===== config.mk =====
export PLATFORM = asap7
export DESIGN_NAME = shock_sound_multi
export DESIGN_NICKNAME = d
export VERILOG_FILES = /design/src/rtl/shock_sound_multi.sv
export SDC_FILE = /design/constraint.sdc
export NUM_CORES = 1
export LEC_CHECK = 0
export BUFFER_PORTS_ARGS = -buffer_cell BUFx2_ASAP7_75t_R
export CAP_MARGIN = 20
export CORE_ASPECT_RATIO = 0.7
export CORE_MARGIN = 1
export CORE_UTILIZATION = 60
export CORNER = WC
export CTS_CLUSTER_DIAMETER = 25
export DETAILED_ROUTE_END_ITERATION = 6
export PLACE_DENSITY = 0.79
export SETUP_SLACK_MARGIN = 20.0
export SYNTH_ARGS = -nofsm -noshare
export SYNTH_HDL_FRONTEND = slang
export SYNTH_SLANG_ARGS = --single-unit

===== constraint.sdc =====
# times in ps, capacitances in fF
create_clock -name clk -period 571 [get_ports clk]
set_input_delay 85.65 -clock clk [delete_from_list [all_inputs] [get_ports clk]]
set_output_delay 85.65 -clock clk [all_outputs]
set_load 1 [all_outputs]

===== src/rtl/shock_sound_multi.sv =====
// ---------------------------------------------------------------------------
// shock_sound_multi
//
// Watches NCH asynchronous shock inputs. Each input is synchronised and
// edge-detected. An accepted shock plays a square-wave tone burst whose pitch
// identifies the channel, followed by a silent re-arm gap. Arbitration is
// fixed-priority (lowest index wins). A lower-index shock preempts a playing
// burst. Retrigger is optional. A saturating counter records accepted events.
//
// Ports:
//   clk        system clock, rising edge
//   rst        asynchronous active-low reset
//   en         enable; 0 ignores shocks and aborts a burst or gap
//   retrig     1: repeat shock on the playing channel reloads the duration
//   clr_count  synchronous clear of evt_count (wins over an increment)
//   shock      raw asynchronous shock inputs, one per channel
//   sound      tone output to the buzzer
//   busy       1 while a burst or the re-arm gap is in progress
//   ch_id      channel currently or last played
//   evt_count  accepted-event counter, saturating
// ---------------------------------------------------------------------------
module shock_sound_multi #(
  parameter int NCH       = 4,
  parameter int DURATION  = 100,
  parameter int DUR_W     = 8,
  parameter int HALF_BASE = 2,
  parameter int GAP_CYC   = 4,
  parameter int CNT_W     = 8,
  localparam int CH_W     = (NCH > 1) ? $clog2(NCH) : 1
) (
  input  logic             clk,
  input  logic             rst,
  input  logic             en,
  input  logic             retrig,
  input  logic             clr_count,
  input  logic [NCH-1:0]   shock,
  output logic             sound,
  output logic             busy,
  output logic [CH_W-1:0]  ch_id,
  output logic [CNT_W-1:0] evt_count
);

  // Tone counter must reach the longest half-period (highest channel);
  // gap counter must hold GAP_CYC-1.
  localparam int TONE_W = $clog2(HALF_BASE * NCH + 1);
  localparam int GAP_W  = $clog2(GAP_CYC + 1);

  typedef enum logic [1:0] {
    IDLE,
    PLAY,
    GAP
  } state_t;

  state_t state, state_nxt;

  logic [NCH-1:0]    s1, s2, prev, rise;
  logic [DUR_W-1:0]  dur_cnt, dur_nxt;
  logic [TONE_W-1:0] tone_cnt, tone_nxt, tone_last;
  logic [GAP_W-1:0]  gap_cnt, gap_nxt;
  logic              sound_q, sound_nxt;
  logic [CH_W-1:0]   ch_q, ch_nxt;
  logic [CNT_W-1:0]  cnt_q;
  logic              evt_inc;

  logic [CH_W-1:0]   win, lower_win;
  logic              any_rise, lower_any;
  logic [TONE_W-1:0] tone_step;
  logic              sound_step;

  // Two-flop synchroniser per channel plus a history flop for rising-edge
  // detection. A shock held high across reset release yields one rise
  // because all three stages come out of reset at 0.
  always_ff @(posedge clk or negedge rst) begin
    if (!rst) begin
      s1   <= '0;
      s2   <= '0;
      prev <= '0;
    end else begin
      s1   <= shock;
      s2   <= s1;
      prev <= s2;
    end
  end

  assign rise = s2 & ~prev;

  // Priority encoders: overall winner for IDLE, and the best channel strictly
  // below the playing one for preemption. Scanning downwards leaves the
  // lowest set index as the final assignment.
  always_comb begin
    win       = '0;
    any_rise  = 1'b0;
    lower_win = '0;
    lower_any = 1'b0;
    for (int k = NCH - 1; k >= 0; k--) begin
      if (rise[k]) begin
        win      = CH_W'(k);
        any_rise = 1'b1;
        if (k < int'(ch_q)) begin
          lower_win = CH_W'(k);
          lower_any = 1'b1;
        end
      end
    end
  end

  // One tone step: toggle the output at the end of each half-period of the
  // playing channel, otherwise advance the phase counter.
  assign tone_last = TONE_W'(HALF_BASE * (int'(ch_q) + 1) - 1);

  always_comb begin
    tone_step  = tone_cnt + 1'b1;
    sound_step = sound_q;
    if (tone_cnt == tone_last) begin
      tone_step  = '0;
      sound_step = ~sound_q;
    end
  end

  // State register and datapath registers for the burst/gap sequencer.
  always_ff @(posedge clk or negedge rst) begin
    if (!rst) begin
      state    <= IDLE;
      dur_cnt  <= '0;
      tone_cnt <= '0;
      gap_cnt  <= '0;
      sound_q  <= 1'b0;
      ch_q     <= '0;
    end else begin
      state    <= state_nxt;
      dur_cnt  <= dur_nxt;
      tone_cnt <= tone_nxt;
      gap_cnt  <= gap_nxt;
      sound_q  <= sound_nxt;
      ch_q     <= ch_nxt;
    end
  end

  // Next-state logic. In PLAY the checks run in priority order: disable,
  // preemption by a lower channel, retrigger on the same channel, then the
  // normal tone/duration progression. Rises on other channels, and all rises
  // in GAP, fall through without effect and are not counted.
  always_comb begin
    state_nxt = state;
    dur_nxt   = dur_cnt;
    tone_nxt  = tone_cnt;
    gap_nxt   = gap_cnt;
    sound_nxt = sound_q;
    ch_nxt    = ch_q;
    evt_inc   = 1'b0;

    case (state)
      IDLE: begin
        sound_nxt = 1'b0;
        if (en && any_rise) begin
          state_nxt = PLAY;
          ch_nxt    = win;
          dur_nxt   = DUR_W'(DURATION - 1);
          tone_nxt  = '0;
          sound_nxt = 1'b1;
          evt_inc   = 1'b1;
        end
      end

      PLAY: begin
        if (!en) begin
          state_nxt = IDLE;
          sound_nxt = 1'b0;
        end else if (lower_any) begin
          ch_nxt    = lower_win;
          dur_nxt   = DUR_W'(DURATION - 1);
          tone_nxt  = '0;
          sound_nxt = 1'b1;
          evt_inc   = 1'b1;
        end else if (retrig && rise[ch_q]) begin
          dur_nxt   = DUR_W'(DURATION - 1);
          tone_nxt  = tone_step;
          sound_nxt = sound_step;
          evt_inc   = 1'b1;
        end else if (dur_cnt == '0) begin
          state_nxt = GAP;
          gap_nxt   = GAP_W'(GAP_CYC - 1);
          sound_nxt = 1'b0;
        end else begin
          dur_nxt   = dur_cnt - 1'b1;
          tone_nxt  = tone_step;
          sound_nxt = sound_step;
        end
      end

      GAP: begin
        sound_nxt = 1'b0;
        if (!en || gap_cnt == '0) begin
          state_nxt = IDLE;
        end else begin
          gap_nxt = gap_cnt - 1'b1;
        end
      end

      default: begin
        state_nxt = IDLE;
        sound_nxt = 1'b0;
      end
    endcase
  end

  // Saturating event counter; a clear on the same edge as an accepted event
  // leaves the counter at zero.
  always_ff @(posedge clk or negedge rst) begin
    if (!rst) begin
      cnt_q <= '0;
    end else if (clr_count) begin
      cnt_q <= '0;
    end else if (evt_inc && (cnt_q != {CNT_W{1'b1}})) begin
      cnt_q <= cnt_q + 1'b1;
    end
  end

  // Outputs come straight from flops (busy from the state register), so an
  // asynchronous reset drives them all to 0 without a combinational path.
  assign sound     = sound_q;
  assign busy      = (state != IDLE);
  assign ch_id     = ch_q;
  assign evt_count = cnt_q;

endmodule


==> tab_implementation.tex <==
\begin{tabular}{lr}
\hline
Metric & Value \\
\hline
\multicolumn{2}{l}{\textbf{Place}} \\
\quad DP Area & 38.1 um2 \\
\quad Post-detail-place hpwl & around 470 um \\
\quad Routability congestion estimate from global placement & around 0.57 \\
\quad PortBufs & 20 \\
\quad Post-Place Worst Slack & $\sim$62 ps \\
\multicolumn{2}{l}{\textbf{Flow run}} \\
\quad Max\_cap viols & 0 \\
\multicolumn{2}{l}{\textbf{Timing}} \\
\quad Peak clock frequency supported by timing & 1940 MHz \\
\quad Clock Skews & 7.40 ps \\
\quad Tightest hold margin & $\sim$19 ps \\
\quad Post-layout minimum cycle time & 516 ps \\
\quad Setup tns final & 0 ps \\
\quad Worst Tran Pin Value & around 260 ps \\
\quad Fin. max-slew vios & 0 \\
\quad Final hold violation count & 0 \\
\quad Final critical-path share of the clock period & 90.4\% \\
\quad Worst max-slew margin expressed relative to the limit & around a fifth \\
\quad RSZ-0062 raised after global routing & no \\
\quad Worst setup margin & between 50 and 60 ps \\
\quad Endpoints failing setup & 0 \\
\multicolumn{2}{l}{\textbf{Logic synthesis}} \\
\quad Commonest register cell after synthesis & DFFASRHQNx1\_ASAP7\_75t\_R \\
\quad Syn avg cell area & 0.142 um2 \\
\quad Top cells by area, synth & DFFASRHQNx1\_ASAP7\_75t\_R 44\%, INVx1\_ASAP7\_75t\_R 5.1\%, OA211x2\_ASAP7\_75t\_R 4.0\%, NOR2x1\_ASAP7\_75t\_R 3.3\%, OA21x2\_ASAP7\_75t\_R 3.2\% \\
\quad Cell count after synthesis & 243 \\
\quad Fraction of the yosys area taken by sequential cells & a little over two fifths \\
\quad Cell taking the most area after synthesis & DFFASRHQNx1\_ASAP7\_75t\_R \\
\quad Number of register bits inferred by synthesis & 40 \\
\quad Async set or reset register ratio after synthesis & 100\% \\
\quad Post-Syn Area & approximately 35 um2 \\
\quad Ranking of synthesized cells by instance count & 40 x DFFASRHQNx1\_ASAP7\_75t\_R, 40 x INVx1\_ASAP7\_75t\_R, 13 x NOR2x1\_ASAP7\_75t\_R \\
\quad Warnings, synthesis & 1 \\
\quad Top-area cell type share of the netlist area & a little over two fifths \\
\quad Synth cell types & 38 \\
\multicolumn{2}{l}{\textbf{Clock tree}} \\
\quad Htree depth & 2 \\
\quad Max clock buf depth & 2 \\
\quad Clk slew on worst S/H paths & about 51 ps \\
\quad Clock buffer count from CTS & 5 \\
\quad Number of setup buffers added after CTS & 0 \\
\quad Gates resized, CTS repair & 0 \\
\quad Clock tree from TritonCTS & done \\
\quad Source-to-sink clock delay at the later pin of the worst-skew pair & just under 80 ps \\
\quad Num Clock Sinks & 40 \\
\quad Clock tree root buffer cell & BUFx2\_ASAP7\_75t\_R \\
\multicolumn{2}{l}{\textbf{Critical path}} \\
\quad Worst R2R End & tone\_cnt[1] \\
\quad Setup crit end & tone\_cnt[1] \\
\quad Cell depth of the worst flop-to-flop path & 8 \\
\quad Sort of element at the end of the critical path & flop \\
\quad Maximum net fanout on the critical path & 10 \\
\quad Kind of launch point of the worst setup path & flop \\
\quad Required @ worst endpoint & around 620 ps \\
\quad Launch point of the worst reg-to-reg path & ch\_id[1] \\
\quad Crit. Startpoint & ch\_id[1] \\
\quad Crit Path Class & reg2reg \\
\quad Worst reg-to-reg setup slack & approximately 55 ps \\
\quad Arrival time reported for the critical path endpoint & $\sim$570 ps \\
\multicolumn{2}{l}{\textbf{Run status}} \\
\quad Result of the run & finished, final reports clean \\
\multicolumn{2}{l}{\textbf{Drt}} \\
\quad DRC violation total after the first TritonRoute iteration & $\sim$110 \\
\quad Wire length on M2 & about 250 um \\
\quad Routed wire length on M4 & 68 um \\
\quad Antenna Nets Post-Route & 0 \\
\quad Avg WL per Cell & 1.68 um \\
\quad Final wirelength & roughly 600 um \\
\quad Routed M3 length & between 200 and 300 um \\
\quad Detailed-route vias per instance & approximately 7 \\
\quad Vias & 2456 \\
\quad Length of the first detailed-routing pass in iterations & 4 \\
\quad DRC violations left & 0 \\
\multicolumn{2}{l}{\textbf{Floorplan}} \\
\quad Starting density of the core & about three fifths \\
\quad Die span in y & $\sim$8.4 um \\
\quad Std-Cell Rows & 23 \\
\quad I/O pin count & 21 \\
\quad Total Die Area & 92.6 um2 \\
\quad DIE WIDTH & 11.1 um \\
\quad CORE AREA & 56.0 um2 \\
\multicolumn{2}{l}{\textbf{Layout}} \\
\quad Antenna Cells & 0 \\
\quad Fraction of layout cells with a size suffix above 1 & between 20 and 30\% \\
\quad Fillcell total & about 280 \\
\quad Total area of multi-input combinational cells & 16.1 um2 \\
\quad Register area & $\sim$15 um2 \\
\quad Post-layout net count & between 300 and 400 \\
\quad Final core utilization & between 60 and 70\% \\
\quad Cell area after layout & approximately 40 um2 \\
\quad Area growth syn-to-layout & 12.8\% \\
\multicolumn{2}{l}{\textbf{GRT}} \\
\quad Global routing usage summed across all routing layers & between 8 and 9\% \\
\quad Number of global-route vias before repair & approximately 2100 \\
\quad Maximum number of pins on one net before global-route repair & slightly above 40 \\
\quad Global-route wire length before repair & 975 um \\
\quad Grt total ovfl & 0 \\
\multicolumn{2}{l}{\textbf{Min path}} \\
\quad Worst min path class & in2reg \\
\multicolumn{2}{l}{\textbf{Power}} \\
\quad Max rail drop VDD & roughly 1.6 mV \\
\quad Power per unit of standard cell area & approximately 3400 mW/mm2 \\
\quad Static leakage & around 0.36 uW \\
\hline
\end{tabular}
cell usage in the layout, fill, tap and decap left out, types with 10 or more instances in the layout:
cell type / instances
AND2x2_ASAP7_75t_R: 11
BUFx2_ASAP7_75t_R: 35
DFFASRHQNx1_ASAP7_75t_R: 40
INVx1_ASAP7_75t_R: 40
NAND2x1_ASAP7_75t_R: 11
NOR2x1_ASAP7_75t_R: 13
OA211x2_ASAP7_75t_R: 12
OA21x2_ASAP7_75t_R: 11
OR3x1_ASAP7_75t_R: 10
TIEHIx1_ASAP7_75t_R: 40
power breakdown:
group / internal (uW) / switching (uW)
clock network: 14.2 / 18.9
registers: 52.7 / 5.10
logic: 17.8 / 23.4
total: 84.7 / 47.4
metrics by stage:
step	total power [uW]	cells
floorplan	93.6	282
global placement	99.8	337
detailed placement	100	337
CTS	133	349
global route	137	349
finish	132	349
flip-flops by register name (all words and copies together) (netlist names), 2 cells and up:
name,count
prev,4
gap_cnt,3
state,2
evt_count,8
dur_cnt,8
ch_id,2
tone_cnt,4
s1,4
s2,4
worst max-delay path, cell delays in order, from the launching register on:
cell and delay, ps:
DFFASRHQNx1_ASAP7_75t_R 95, BUFx2_ASAP7_75t_R 59, INVx2_ASAP7_75t_R 20, OA211x2_ASAP7_75t_R 58, AO221x1_ASAP7_75t_R 69, OA211x2_ASAP7_75t_R 80, OR2x6_ASAP7_75t_R 57, INVx8_ASAP7_75t_R 14
AO32x1_ASAP7_75t_R 36
area by class of cell:
class                   count  area share [%]
repair buffers             28            5.23
tie cells                  40            4.48
clock buffers               8            1.75
well taps                  46            3.43
multi-input cells         145            41.3
flip-flops and latches     40            38.8
inverters                  42            5.00
worst min path at each step:
stage,from,to,slack [ps],cells after the start
final,clr_count,evt_count[7],19,2
after global routing,clr_count,evt_count[7],13,2
after CTS,clr_count,evt_count[7],17,2
after detailed placement,s1[3],s2[3],69,1
after global placement,s1[2],s2[2],68,1
after floorplan,rst,ch_id[0],57,0
what timing repair did:
action,CTS,global route
hold endpoints to repair,4,0
endpoints found under the setup margin,0,0
hold buffers,4,0
kinds of logic (layout without fill, tap and decap cells):
kind of cell / Yosys count / after routing / synth area share [%]
compound gates: 71 / 71 / 26.5
simple gates: 71 / 71 / 18.7
buf+inv: 57 / 78 / 9.48
flops: 40 / 40 / 43.8
xor+xnor: 3 / 3 / 1.39
other cells: 1 / 40 / 0.126
layer usage:
| metal | track usage, % | up-vias | part of all wire, % |
|---|---|---|---|
| M1 | - | 921 | - |
| M2 | 22.5 | 1334 | 43 |
| M3 | 14.0 | 180 | 43 |
| M4 | 2.69 | 21 | 12 |
| M5 | 1.46 | 0 | 1.9 |
| M6 | 0 | 0 | 0 |
| M7 | 0 | - | 0 |
(Power assumes the default switching activity.)
